[src/rtl/core_s1_fetch.sv]
// Stage-1 instruction fetch: owns the PC, keeps one icache request in flight and
// buffers the returned word for decode. Redirects flush the buffer and retire stale responses.
module core_s1_fetch #(
  parameter logic [31:0] RESET_PC = 32'h0000_0000
) (
  input  logic        clk,
  input  logic        rst_n,
  output logic        o_ic_req_valid,
  input  logic        i_ic_req_ready,
  output logic [31:0] o_ic_req_addr,
  input  logic        i_ic_rsp_valid,
  input  logic [31:0] i_ic_rsp_instr,
  input  logic        i_ic_rsp_fault,
  input  logic        i_redirect_valid,
  input  logic [31:0] i_redirect_pc,
  output logic        o_s2_valid,
  input  logic        i_s2_ready,
  output logic [31:0] o_s2_pc,
  output logic [31:0] o_s2_instr,
  output logic        o_s2_fault
);

  typedef enum logic [1:0] {
    S_FETCH = 2'd0,
    S_WAIT  = 2'd1,
    S_DROP  = 2'd2,
    S_HALT  = 2'd3
  } state_t;

  state_t      r_state;
  logic [31:0] r_pc;
  logic        r_s2_valid;
  logic [31:0] r_s2_pc;
  logic [31:0] r_s2_instr;
  logic        r_s2_fault;

  logic        w_issue;
  logic        w_hs;

  // Only issue when the buffer is empty or draining now, so a response always finds room.
  assign w_issue        = (r_state == S_FETCH) && (!r_s2_valid || i_s2_ready);
  assign w_hs           = w_issue && i_ic_req_ready;
  assign o_ic_req_valid = w_issue;
  assign o_ic_req_addr  = r_pc;
  assign o_s2_valid     = r_s2_valid;
  assign o_s2_pc        = r_s2_pc;
  assign o_s2_instr     = r_s2_instr;
  assign o_s2_fault     = r_s2_fault;

  // NOTE: sequential state uses non-blocking assignments so every flop samples pre-edge values.
  always_ff @(posedge clk or negedge rst_n) begin
    if (!rst_n) begin
      r_state    <= S_FETCH;
      r_pc       <= RESET_PC;
      r_s2_valid <= 1'b0;
      r_s2_pc    <= 32'h0;
      r_s2_instr <= 32'h0;
      r_s2_fault <= 1'b0;
    end else if (i_redirect_valid) begin
      r_pc       <= i_redirect_pc & ~32'h3;
      r_s2_valid <= 1'b0;
      // A request the cache already accepted must have its response swallowed in DROP.
      case (r_state)
        S_FETCH:        r_state <= w_hs ? S_DROP : S_FETCH;
        S_WAIT, S_DROP: r_state <= i_ic_rsp_valid ? S_FETCH : S_DROP;
        default:        r_state <= S_FETCH;
      endcase
    end else begin
      if (r_s2_valid && i_s2_ready) r_s2_valid <= 1'b0;
      case (r_state)
        S_FETCH: begin
          if (w_hs) r_state <= S_WAIT;
        end
        S_WAIT: begin
          if (i_ic_rsp_valid) begin
            r_s2_valid <= 1'b1;
            r_s2_pc    <= r_pc;
            r_s2_fault <= i_ic_rsp_fault;
            r_s2_instr <= i_ic_rsp_fault ? 32'h0 : i_ic_rsp_instr;
            if (i_ic_rsp_fault) begin
              r_state <= S_HALT;
            end else begin
              r_pc    <= r_pc + 32'd4;
              r_state <= S_FETCH;
            end
          end
        end
        S_DROP: begin
          if (i_ic_rsp_valid) r_state <= S_FETCH;
        end
        default: begin
        end
      endcase
    end
  end

  // The icache only answers requests it accepted, so a response with none outstanding is a bug.
  a_rsp_only_when_outstanding: assert property (
    @(posedge clk) disable iff (!rst_n)
    i_ic_rsp_valid |-> (r_state == S_WAIT || r_state == S_DROP)
  );

endmodule

[config.mk]
export PLATFORM = asap7
export DESIGN_NAME = core_s1_fetch
export DESIGN_NICKNAME = d
export VERILOG_FILES = /design/src/rtl/core_s1_fetch.sv
export SDC_FILE = /design/constraint.sdc
export NUM_CORES = 1
export LEC_CHECK = 0
export ABC_AREA = 1
export BUFFER_PORTS_ARGS = -buffer_cell BUFx4_ASAP7_75t_R
export CAP_MARGIN = 5
export CORE_ASPECT_RATIO = 2
export CORE_MARGIN = 1
export CORE_UTILIZATION = 54
export CORNER = TC
export DETAILED_ROUTE_END_ITERATION = 6
export HOLD_SLACK_MARGIN = 12.0
export PLACE_DENSITY = 0.94
export SLEW_MARGIN = 20
export SYNTH_ARGS = -nofsm -noshare
export SYNTH_HDL_FRONTEND = slang
export SYNTH_SLANG_ARGS = --single-unit
[constraint.sdc]
# times in ps, capacitances in fF
create_clock -name clk -period 330 [get_ports clk]
set_clock_uncertainty 10 [all_clocks]
set_input_delay 33 -clock clk [delete_from_list [all_inputs] [get_ports clk]]
set_output_delay 33 -clock clk [all_outputs]
set_load 2 [all_outputs]
[asap7_excerpts/config.mk]
# From asap7/config.mk (excerpt)
# The design's config.mk overrides what is set with ?=.
export DONT_USE_CELLS          = *x1p*_ASAP7* *xp*_ASAP7*
export DONT_USE_CELLS          += SDF* ICG*
export PLACE_DENSITY ?= 0.60
export MIN_ROUTING_LAYER       ?= M2
export MIN_CLK_ROUTING_LAYER   ?= M4
export MAX_ROUTING_LAYER       ?= M7
[asap7_excerpts/tech.lef]
# From asap7/lef/asap7_tech_1x_201209.lef (excerpt)
LAYER M1
  TYPE ROUTING ;
  DIRECTION VERTICAL ;
  PITCH 0.036 ;
  WIDTH 0.018 ;
END M1
LAYER M2
  TYPE ROUTING ;
  DIRECTION HORIZONTAL ;
  WIDTH 0.018 ;
  PITCH 0.045 0.036 ;
END M2
LAYER M3
  TYPE ROUTING ;
  DIRECTION VERTICAL ;
  PITCH 0.036 ;
  WIDTH 0.018 ;
END M3
LAYER M4
  TYPE ROUTING ;
  DIRECTION HORIZONTAL ;
  PITCH 0.048 ;
  WIDTH 0.024 ;
END M4
LAYER M5
  TYPE ROUTING ;
  DIRECTION VERTICAL ;
  PITCH 0.048 ;
  WIDTH 0.024 ;
END M5
LAYER M6
  TYPE ROUTING ;
  DIRECTION HORIZONTAL ;
  PITCH 0.064 ;
  WIDTH 0.032 ;
END M6
LAYER M7
  TYPE ROUTING ;
  DIRECTION VERTICAL ;
  PITCH 0.064 ;
  WIDTH 0.032 ;
  TYPE ROUTING ;
  DIRECTION VERTICAL ;
END M7
# From asap7/lef/asap7sc7p5t_28_R_1x_220121a.lef (excerpt)
SITE asap7sc7p5t
  CLASS CORE ;
  SIZE 0.054 BY 0.270 ;
END asap7sc7p5t
[asap7_excerpts/setRC.tcl]
# From asap7/setRC.tcl (excerpt)
# Resistance in kohm and capacitance in fF, per um of wire. Final timing uses extracted values instead.
set_layer_rc -layer M2 -resistance 4.62311E-02 -capacitance 1.84542E-01
set_layer_rc -layer M3 -resistance 3.63251E-02 -capacitance 1.53955E-01
set_layer_rc -layer M4 -resistance 2.03083E-02 -capacitance 1.89434E-01
set_layer_rc -layer M5 -resistance 1.93005E-02 -capacitance 1.71593E-01
set_layer_rc -layer M6 -resistance 1.18619E-02 -capacitance 1.76146E-01
set_layer_rc -layer M7 -resistance 1.25311E-02 -capacitance 1.47030E-01
set_wire_rc -signal -resistance 3.23151E-02 -capacitance 1.73323E-01
set_wire_rc -clock -resistance 5.13971E-02 -capacitance 1.44549E-01
[asap7_excerpts/cells.lib]
/* An excerpt, not the whole library; the values are those that the flow read. It holds, for a
   selection of cell families, the type with the most instances after synthesis of the first run.
   Some cells of the worst setup path after synthesis of the first run are included. Delay tables
   are given for some arcs of that path. Units and nominal conditions, the same in each file, are
   given once. Everything else is left out. */
/* asap7/lib/NLDM/asap7sc7p5t_INVBUF_RVT_TT_nldm_220122.lib.gz */
library (asap7sc7p5t_INVBUF_RVT_TT_nldm_211120) {
  delay_model : table_lookup;
  capacitive_load_unit (1,ff);
  leakage_power_unit : "1pW";
  time_unit : "1ps";
  voltage_unit : "1V";
  nom_temperature : 25;
  nom_voltage : 0.7;
  operating_conditions (PVT_0P7V_25C) {
    process : 1;
    temperature : 25;
    voltage : 0.7;
  }
  cell (INVx1_ASAP7_75t_R) {
    area : 0.04374;
    leakage_power () {
      value : 51.1588;
    }
    pin (Y) {
      direction : output;
      function : "!A";
    }
    pin (A) {
      direction : input;
      capacitance : 0.619928;
      rise_capacitance : 0.619928;
      fall_capacitance : 0.619647;
    }
  }
}
/* asap7/lib/NLDM/asap7sc7p5t_OA_RVT_TT_nldm_211120.lib.gz */
library (asap7sc7p5t_OA_RVT_TT_nldm_211120) {
  lu_table_template (delay_template_7x7_x1) {
    variable_1 : input_net_transition;
    variable_2 : total_output_net_capacitance;
  }
  cell (OAI21x1_ASAP7_75t_R) {
    area : 0.11664;
    pin (Y) {
      direction : output;
      function : "(!A1 * !A2) + (!B)";
      timing () {
        related_pin : "A2";
        timing_sense : negative_unate;
        timing_type : combinational;
        cell_rise (delay_template_7x7_x1) {
          index_1 ("5, 10, 20, 40, 80, 160, 320");
          index_2 ("0.72, 1.44, 2.88, 5.76, 11.52, 23.04, 46.08");
          values ( \
            "10.3322, 13.1683, 18.7966, 29.9517, 52.2451, 96.7766, 185.788", \
            "11.6909, 14.5349, 20.1832, 31.3675, 53.6559, 98.1501, 187.188", \
            "14.1583, 17.2087, 22.8561, 34.0502, 56.3046, 100.952, 189.98", \
            "17.7709, 21.4119, 27.9083, 39.3948, 61.8334, 106.403, 195.057", \
            "22.9054, 27.3503, 35.5232, 49.1045, 72.5953, 117.166, 206.036", \
            "29.9966, 36.0839, 46.4939, 63.1631, 91.4179, 138.746, 228.205", \
            "40.5997, 48.6266, 61.9226, 83.4973, 119.041, 175.968, 270.975" \
          );
        }
      }
    }
    pin (A1) {
      direction : input;
      capacitance : 1.1124;
      rise_capacitance : 1.1124;
      fall_capacitance : 1.09705;
    }
    pin (A2) {
      direction : input;
      capacitance : 0.952497;
      rise_capacitance : 0.952497;
      fall_capacitance : 0.952422;
    }
    pin (B) {
      direction : input;
      capacitance : 1.25069;
      rise_capacitance : 1.24855;
      fall_capacitance : 1.25069;
    }
  }
}
/* asap7/lib/NLDM/asap7sc7p5t_SEQ_RVT_TT_nldm_220123.lib */
library (asap7sc7p5t_SEQ_RVT_TT_nldm_220123) {
  cell (DFFASRHQNx1_ASAP7_75t_R) {
    area : 0.37908;
    leakage_power () {
      value : 288.555;
    }
    pin (QN) {
      direction : output;
      function : "IQN";
    }
    pin (CLK) {
      direction : input;
      capacitance : 0.462899;
      rise_capacitance : 0.462899;
      fall_capacitance : 0.461096;
    }
    pin (D) {
      direction : input;
      capacitance : 0.561679;
      rise_capacitance : 0.561679;
      fall_capacitance : 0.558755;
    }
    pin (RESETN) {
      direction : input;
      capacitance : 0.73979;
      rise_capacitance : 0.73979;
      fall_capacitance : 0.737324;
    }
    pin (SETN) {
      direction : input;
      capacitance : 1.07945;
      rise_capacitance : 1.07724;
      fall_capacitance : 1.07945;
    }
    ff (IQN,IQNN) {
      clear : "!SETN";
      clocked_on : "CLK";
      next_state : "!D";
      preset : "!RESETN";
    }
  }
}
/* asap7/lib/NLDM/asap7sc7p5t_SIMPLE_RVT_TT_nldm_211120.lib.gz */
library (asap7sc7p5t_SIMPLE_RVT_TT_nldm_211120) {
  lu_table_template (delay_template_7x7_x1) {
    variable_1 : input_net_transition;
    variable_2 : total_output_net_capacitance;
  }
  cell (NAND2x1_ASAP7_75t_R) {
    area : 0.08748;
    pin (Y) {
      direction : output;
      function : "(!A) + (!B)";
      timing () {
        related_pin : "A";
        timing_sense : negative_unate;
        timing_type : combinational;
        cell_rise (delay_template_7x7_x1) {
          index_1 ("5, 10, 20, 40, 80, 160, 320");
          index_2 ("0.72, 1.44, 2.88, 5.76, 11.52, 23.04, 46.08");
          values ( \
            "10.3771, 13.3413, 19.1228, 30.5845, 53.379, 98.8811, 189.833", \
            "12.0925, 15.154, 20.9162, 32.3863, 55.2153, 100.62, 191.583", \
            "15.7507, 18.7545, 24.5881, 36.0576, 58.8838, 104.254, 195.214", \
            "21.3315, 25.3203, 32.1452, 43.7216, 66.2966, 111.945, 202.613", \
            "29.1912, 34.8475, 43.9521, 58.3469, 81.6269, 126.7, 217.199", \
            "40.4332, 48.1528, 60.5689, 80.4883, 110.823, 157.212, 247.532", \
            "57.4361, 67.6185, 84.5849, 111.54, 153.242, 214.379, 309.309" \
          );
        }
      }
    }
    pin (A) {
      direction : input;
      capacitance : 0.990183;
      rise_capacitance : 0.990183;
      fall_capacitance : 0.953971;
    }
    pin (B) {
      direction : input;
      capacitance : 0.990331;
      rise_capacitance : 0.988843;
      fall_capacitance : 0.990331;
    }
  }
  cell (NOR2x1_ASAP7_75t_R) {
    area : 0.08748;
    leakage_power () {
      value : 82.0628;
    }
    pin (Y) {
      direction : output;
      function : "(!A * !B)";
      timing () {
        related_pin : "A";
        timing_sense : negative_unate;
        timing_type : combinational;
        cell_fall (delay_template_7x7_x1) {
          index_1 ("5, 10, 20, 40, 80, 160, 320");
          index_2 ("0.72, 1.44, 2.88, 5.76, 11.52, 23.04, 46.08");
          values ( \
            "8.83461, 11.2902, 16.0554, 25.5098, 44.2262, 81.657, 156.35", \
            "10.4794, 12.9493, 17.715, 27.2421, 45.9406, 83.2895, 157.99", \
            "13.661, 16.4268, 21.2972, 30.6636, 49.3392, 86.7716, 161.498", \
            "18.1092, 21.9899, 28.065, 37.7846, 56.781, 93.8669, 168.34", \
            "24.4864, 29.4085, 37.7984, 50.833, 71.2877, 108.57, 182.611", \
            "33.0952, 39.8485, 51.2644, 69.1063, 96.1583, 137.733, 211.773", \
            "45.3213, 54.3711, 69.6452, 93.8672, 130.264, 186.34, 269.013" \
          );
        }
      }
    }
    pin (A) {
      direction : input;
      capacitance : 1.00136;
      rise_capacitance : 0.963743;
      fall_capacitance : 1.00136;
    }
    pin (B) {
      direction : input;
      capacitance : 1.01718;
      rise_capacitance : 1.01718;
      fall_capacitance : 1.01471;
    }
  }
}
**Use of the excerpt's cells after synthesis of the first run**

Cells by type:

| cell | number | area (µm²) |
|---|---|---|
| DFFASRHQNx1 | 96 | 36.392 |
| INVx1 | 96 | 4.199 |
| NOR2x1 | 83 | 7.261 |
| NAND2x1 | 52 | 4.549 |
| OAI21x1 | 48 | 5.599 |
| types not in the excerpt (29) | 179 | 19.537 |
| all cells | 554 | 77.536 |

**Slew, load and delay along the worst setup path after synthesis of the first run**

No wires, ideal clock.

- Path type: register -> register
- Launch clock arrival: 0.0 ps

Arc by arc:

| cell | pins | transitions | input slew (ps) | load capacitance (fF) | arc delay (ps) | output arrival (ps) |
|---|---|---|---|---|---|---|
| DFFASRHQNx1 | CLK -> QN | rise -> rise | 0.0 | 3.21 | 64.9 | 64.9 |
| NOR2x1 | A -> Y | rise -> fall | 42.1 | 2.87 | 28.5 | 93.4 |
| NAND2x1 | A -> Y | fall -> rise | 31.0 | 4.74 | 36.2 | 129.6 |
| NOR2x2 | A -> Y | rise -> fall | 50.6 | 8.10 | 34.9 | 164.5 |
| NAND2x1 | A -> Y | fall -> rise | 40.3 | 2.53 | 30.6 | 195.0 |
| NOR2x1 | B -> Y | rise -> fall | 34.7 | 2.02 | 20.8 | 215.9 |
| XOR2x2 | A -> Y | fall -> fall | 27.0 | 0.95 | 31.8 | 247.7 |
| OAI21x1 | A2 -> Y | fall -> rise | 10.7 | 0.56 | 11.2 | 258.9 |

- Data arrival time: 258.9 ps
- Data required time: 291.7 ps
- Setup slack: 32.8 ps

==> results of run 1 <==
## sequential cells by signal, indices dropped and copies added (netlist names)
name and count:
o_s2_fault 1, o_s2_valid 1, o_ic_req_addr 30, r_state 2, o_s2_instr 32, o_s2_pc 30
## timing repair
action | 4_1_cts | 5_1_grt
setup endpoints to repair | 0 | 0
hold buffers | 168 | 20
setup buffers | 0 | 0
gates resized for setup | 0 | 0
hold endpoints to repair | 105 | 20
## kinds of logic (layout without fill, tap and decap cells)
kind of cell           Yosys count  in the layout  synth area share
other                            2            100          0.001128
buffers and inverters          141            491            0.1019
XOR/XNOR                        11             11           0.02275
AO/OA/AOI/OAI                  151            151            0.2266
flip-flops                      96             96            0.4693
AND/OR/NAND/NOR                153            153            0.1783
## where the power goes
group	leakage (nW)	switching, mW	internal [mW]
logic	63.4	0.350	0.410
registers	15.9	0.0891	0.484
clock network	2.11	0.119	0.0833
total	81.5	0.559	0.978
## per-stage QoR
| step | total power [mW] | cells | worst slack, ps |
|---|---|---|---|
| after floorplan | 0.9565 | 652 | 32.79 |
| after global placement | 1.235 | 922 | 25.01 |
| after detailed placement | 1.249 | 922 | 18.65 |
| after CTS | 1.510 | 1106 | 16.27 |
| after global routing | 1.580 | 1126 | 3.154 |
| final | 1.536 | 1126 | 8.179 |
## cells in the final DEF (no fill, tap or decap), drive strengths merged
| cell | n |
|---|---|
| AND2 | 5 |
| AND3 | 1 |
| AND4 | 1 |
| AO21 | 36 |
| AO22 | 32 |
| AO32 | 1 |
| AOI21 | 9 |
| AOI22 | 19 |
| BUF | 374 |
| DFFASRHQN | 96 |
| INV | 117 |
| NAND2 | 54 |
| NAND3 | 2 |
| NOR2 | 84 |
| NOR3 | 1 |
| OA21 | 3 |
| OA211 | 2 |
| OAI21 | 48 |
| OAI22 | 1 |
| OR2 | 2 |
| OR3 | 2 |
| OR4 | 1 |
| TIEHI | 96 |
| TIELO | 4 |
| XOR2 | 11 |
## metal layers
| layer | up-vias | GRT usage | share of wire |
|---|---|---|---|
| M6 | 0 | 0 | 0 |
| M5 | 0 | 0.05088 | 0.046 |
| M1 | 2525 | - | - |
| M2 | 3628 | 0.2373 | 0.27 |
| M4 | 115 | 0.03416 | 0.10 |
| M3 | 561 | 0.3153 | 0.58 |
| M7 | - | 0 | 0 |
## final cells by class
cell class,instances,area share
Timing Repair Buffer,361,0.2705
Clock buffer,13,0.01244
Clock inverter,3,0.002513
Inverter,114,0.04648
Sequential cell,96,0.3136
Multi-Input combinational cell,315,0.2857
Tie cell,100,0.03769
Tap cell,124,0.03116
## path summary, 6_finish.rpt
path | from | endpoint | slack, ps | cells past startpoint
min in group asynchronous | rst_n | o_ic_req_addr[27]$_DFFE_PN0P_ | 22 | 5
hold reg to reg | o_s2_instr[8]$_DFFE_PN0P_ | o_s2_instr[8]$_DFFE_PN0P_ | 61 | 2
setup / recovery | o_ic_req_addr[3]$_DFFE_PN0P_ | o_ic_req_addr[19]$_DFFE_PN0P_ | 8 | 7
setup reg to reg | o_ic_req_addr[3]$_DFFE_PN0P_ | o_ic_req_addr[19]$_DFFE_PN0P_ | 8 | 7
hold / removal | i_redirect_pc[27] | o_ic_req_addr[27]$_DFFE_PN0P_ | 14 | 5
max in group asynchronous | rst_n | o_s2_pc[6]$_DFFE_PN0P_ | 204 | 5
## critical path, delay by kind of cell, from the launching register on
family	cells	cell delay [ps]
XOR/XNOR	1	34
AND/OR/NAND/NOR	5	171
AO/OA/AOI/OAI	1	12
flip-flops	1	70
==> impl_metrics.ini, run 1 <==
[synth]
yosysUniqueCellTypes = 34
yosysWarnings = 1
synth_common_cells = DFFASRHQNx1, INVx1, NOR2x1
ys.flop_type = DFFASRHQNx1
async_reset_ff_frac = 1.000
synth_cells = 554
syn_area_um2 = 77.54
ys_top_cells_by_area = DFFASRHQNx1, NOR2x1, OAI21x1
synth_top_area_cell = DFFASRHQNx1
synth_top_cell_area_share = 0.4693
ys_seq_area_frac = 0.4693
synth_area_per_cell_um2 = 0.1400
ys_seq_elements = 96

[power]
p_per_area_mw_per_mm2 = 13240
ir_worst_vdd_v = 0.005942
power_leakage_nw = 81.49

[placed_design]
place_area_um2 = 100.6
gp_routability_congestion = 0.5638
port_buffers = 163
dp_hpwl_um = 1428

[critical_path]
required_ps = 367
cp-start-kind = flop
end_kind = flop
cp_cell_sequence = NOR2x1, NAND2x1, NOR2x2, NAND2x1, NOR2x1, XOR2x2, OAI21x1
crit_slowest_cell = DFFASRHQNx1
critical_path_class = flop to flop
crit_path_max_fanout = 8
cp.arrival_ps = 359
critical-path-max-stage-delay_ps = 70

[final_layout]
nets = 1068
areaGrowthSynthToFinish_pct = 49.68
final_util = 0.8230
diodes = 0
design_area_um2 = 116.1
drive_above_1_share = 0.4212
num-fill-cells = 546
multi_input_comb_area_um2 = 33.15
area.sequential_um2 = 36.39

[floorplanning]
row_count = 62
dieArea_um2 = 198.4
coreArea_um2 = 141.0
pin_count = 170
dieHeight_um = 18.95
start_util = 0.5498
die_x_um = 10.47

[global_route]
grt-ovfl-total = 0
grt_start_max_net_pins = 63
grt_pass1_wl_um = 3309
grt_pass1_vias = 6572
grt_usage = 0.1323

[drt]
initialDrtViolationCount = 133
routedLengthm2_um = 601
wl_per_cell_um = 1.972
wl_um = 2220
dr_wl_m3_um = 1283
vias = 6829
via_per_inst = 6.065
wl_m4_um = 233
dr.pass1.iters = 3
drc = 0
ant_nets = 0

[clock_tree]
clock_latency_ps = 69
clk_pin_slew_worst_paths_ps = 29
cts_sinks = 96
htreeDepth = 3
numCtsBuffers = 9
clock_path_buffers = 2
tritoncts = built
clockRootBuffer = BUFx4

[run]
maxCapViolCount = 0

[timing]
finalCritPeriodShare = 0.9752
hold_violations = 0
min_period_ps = 321.8
rsz0062_at_grt = no
fmaxAchievable_ghz = 3.107
worst_slew_pin_slew_ps = 188.4
hold_ws_ps = 14.08
setup_viol = 0
totalNegativeSetupSlack_ps = 0
slew_headroom = 0.4112
slew_violations = 0

[run_status]
status = finished, final reports clean

[min_path]
hold_path_class = input pin to flop
Power figures use the tool's default switching activity.
==> run 2: changes to the inputs <==
--- a/config.mk
+++ b/config.mk
@@ -10,11 +10,13 @@
 export CAP_MARGIN = 5
 export CORE_ASPECT_RATIO = 2
 export CORE_MARGIN = 1
-export CORE_UTILIZATION = 54
+export CORE_UTILIZATION = 55
 export CORNER = TC
+export CTS_BUF_LIST = BUFx8_ASAP7_75t_R
 export DETAILED_ROUTE_END_ITERATION = 6
 export HOLD_SLACK_MARGIN = 12.0
-export PLACE_DENSITY = 0.94
+export PLACE_DENSITY = 0.95
+export SKIP_CTS_REPAIR_TIMING = 1
 export SLEW_MARGIN = 20
 export SYNTH_ARGS = -nofsm -noshare
 export SYNTH_HDL_FRONTEND = slang
==> impl_metrics.ini, run 2 (same netlist as run 1, synthesis figures left out) <==
[placed_design]
gp_routability_congestion = 0.5545
port_buffers = 163
pre_cts_ws_ps = 24.09
dp_hpwl_um = 1440

[global_route]
use_m4 = 0.02916
grt-busiest-layer = M3
grt-ovfl-total = 0
m3_usage = 0.2694
m2_usage = 0.2052
grt_start_max_net_pins = 97
grt_pass1_vias = 5675
grt_pass1_wl_um = 2834
grt_usage = 0.1143

[timing]
worst_slew_pin_slew_ps = 129.3
totalNegativeSetupSlack_ps = 0
setup_viol = 0
finalCritPeriodShare = 0.9467
slew_headroom = 0.5959
setup_slack_ps = 17.58
fmaxAchievable_ghz = 3.201
min_period_ps = 312.4
hold_violations = 0
rsz0062_at_grt = no
slew_violations = 0

[drt]
wl_um = 2002
ant_nets = 0
dr.pass1.iters = 4
drc = 0
initialDrtViolationCount = 148
vias = 6333
via_per_inst = 6.072
wl_per_cell_um = 1.919

[floorplanning]
pin_count = 170
dieHeight_um = 18.79
coreArea_um2 = 137.0
row_count = 61
start_util = 0.5661
dieArea_um2 = 195.3
die_x_um = 10.40

[critical_path]
crit_path_max_fanout = 8
cp_cell_sequence = NOR2x1, NAND2x1, NOR2x2, NAND2x1, NOR2x1, XOR2x2, AOI21x1, BUFx2
required_ps = 358
cp_top_family = simple AND/OR/NAND/NOR gates
startpoint = o_ic_req_addr[3]$_DFFE_PN0P_
critical_path_class = flop to flop
end_kind = flop
rr_startpoint = o_ic_req_addr[3]$_DFFE_PN0P_
critPathBufInv = 1
cp-start-kind = flop
cp.arrival_ps = 340
crit_slowest_cell = DFFASRHQNx1
critical-path-max-stage-delay_ps = 66

[final_layout]
num-fill-cells = 533
areaGrowthSynthToFinish_pct = 43.51
drive_above_1_share = 0.3692
mostFrequentLayoutCells = BUFx4, BUFx2, INVx1
nets = 988
area.sequential_um2 = 36.39
multi_input_comb_area_um2 = 33.15
largest_reg_flops = 32
mostFrequentLayoutCell = BUFx4
diodes = 0

[min_path]
hold_path_class = input pin to flop
min_from = i_redirect_pc[27]

[power]
p_per_area_mw_per_mm2 = 13540
power_leakage_nw = 77.51
ir_worst_vdd_v = 0.005045

[clock_tree]
cts_sinks = 96
clockRootBuffer = BUFx8
numCtsBuffers = 9
htreeDepth = 3
tritoncts = built
clock_path_buffers = 2
clock_latency_ps = 55
clk_pin_slew_worst_paths_ps = 17

[run_status]
status = finished, final reports clean

[run]
maxCapViolCount = 0
[run 2: cell types whose count changed in the layout (fill, tap and decap cells not counted), sizes merged]
cell	change
BUF	-82
INV	+1
[run 2: power by group]
part	internal, mW	switching (mW)	leakage [nW]
Sequential	0.486	0.0860	15.9
Clock	0.117	0.112	2.86
Combinational	0.376	0.329	58.7
[run 2: per-layer routing]
metal  vias to the layer above  part of all wire  wire length, um
M1                        2364                 -                -
M6                           0                 0                0
M2                        3416              0.28              565
M3                         444              0.57             1146
M4                         109             0.086              172
M7                           -                 0                0
M5                           0             0.058              117
[run 2: layout make-up]
| cell class | instances | share of cell area |
|---|---|---|
| Multi-Input combinational cell | 315 | 0.2980 |
| Sequential cell | 96 | 0.3270 |
| Inverter | 114 | 0.04848 |
| Tie cell | 100 | 0.03931 |
| Tap cell | 122 | 0.03197 |
| Clock buffer | 11 | 0.01730 |
| Timing Repair Buffer | 281 | 0.2357 |
| Clock inverter | 4 | 0.002227 |
[run 2: final timing paths]
check / slack, ps / depth (start not counted) / to
setup / recovery: 18 / 8 / o_ic_req_addr[14]$_DFFE_PN0P_
hold / removal: 12 / 4 / o_ic_req_addr[27]$_DFFE_PN0P_
setup reg to reg: 18 / 8 / o_ic_req_addr[14]$_DFFE_PN0P_
hold reg to reg: 60 / 1 / o_ic_req_addr[7]$_DFFE_PN0P_
max in group asynchronous: 173 / 7 / o_s2_pc[15]$_DFFE_PN0P_
min in group asynchronous: 30 / 5 / o_s2_instr[17]$_DFFE_PN0P_
[run 2: through the flow]
step | util | hold WS, ps | power (mW) | cell area (um2) | std cells
floorplan | - | 1.837 | 0.9565 | 81.82 | 652
global placement | 0.7338 | 54.14 | 1.235 | 100.5 | 920
detailed placement | 0.7338 | 54.33 | 1.251 | 100.5 | 920
CTS | 0.7496 | -7.475 | 1.477 | 102.7 | 935
global route | 0.8124 | 10.95 | 1.554 | 111.3 | 1043
finish | 0.8124 | 12.14 | 1.507 | 111.3 | 1043
[run 2: worst min-delay path: cells and delay by family]
family                 cells  cell delay, ps
AOI/OAI and AO/OA          2              19
buffers and inverters      2              40
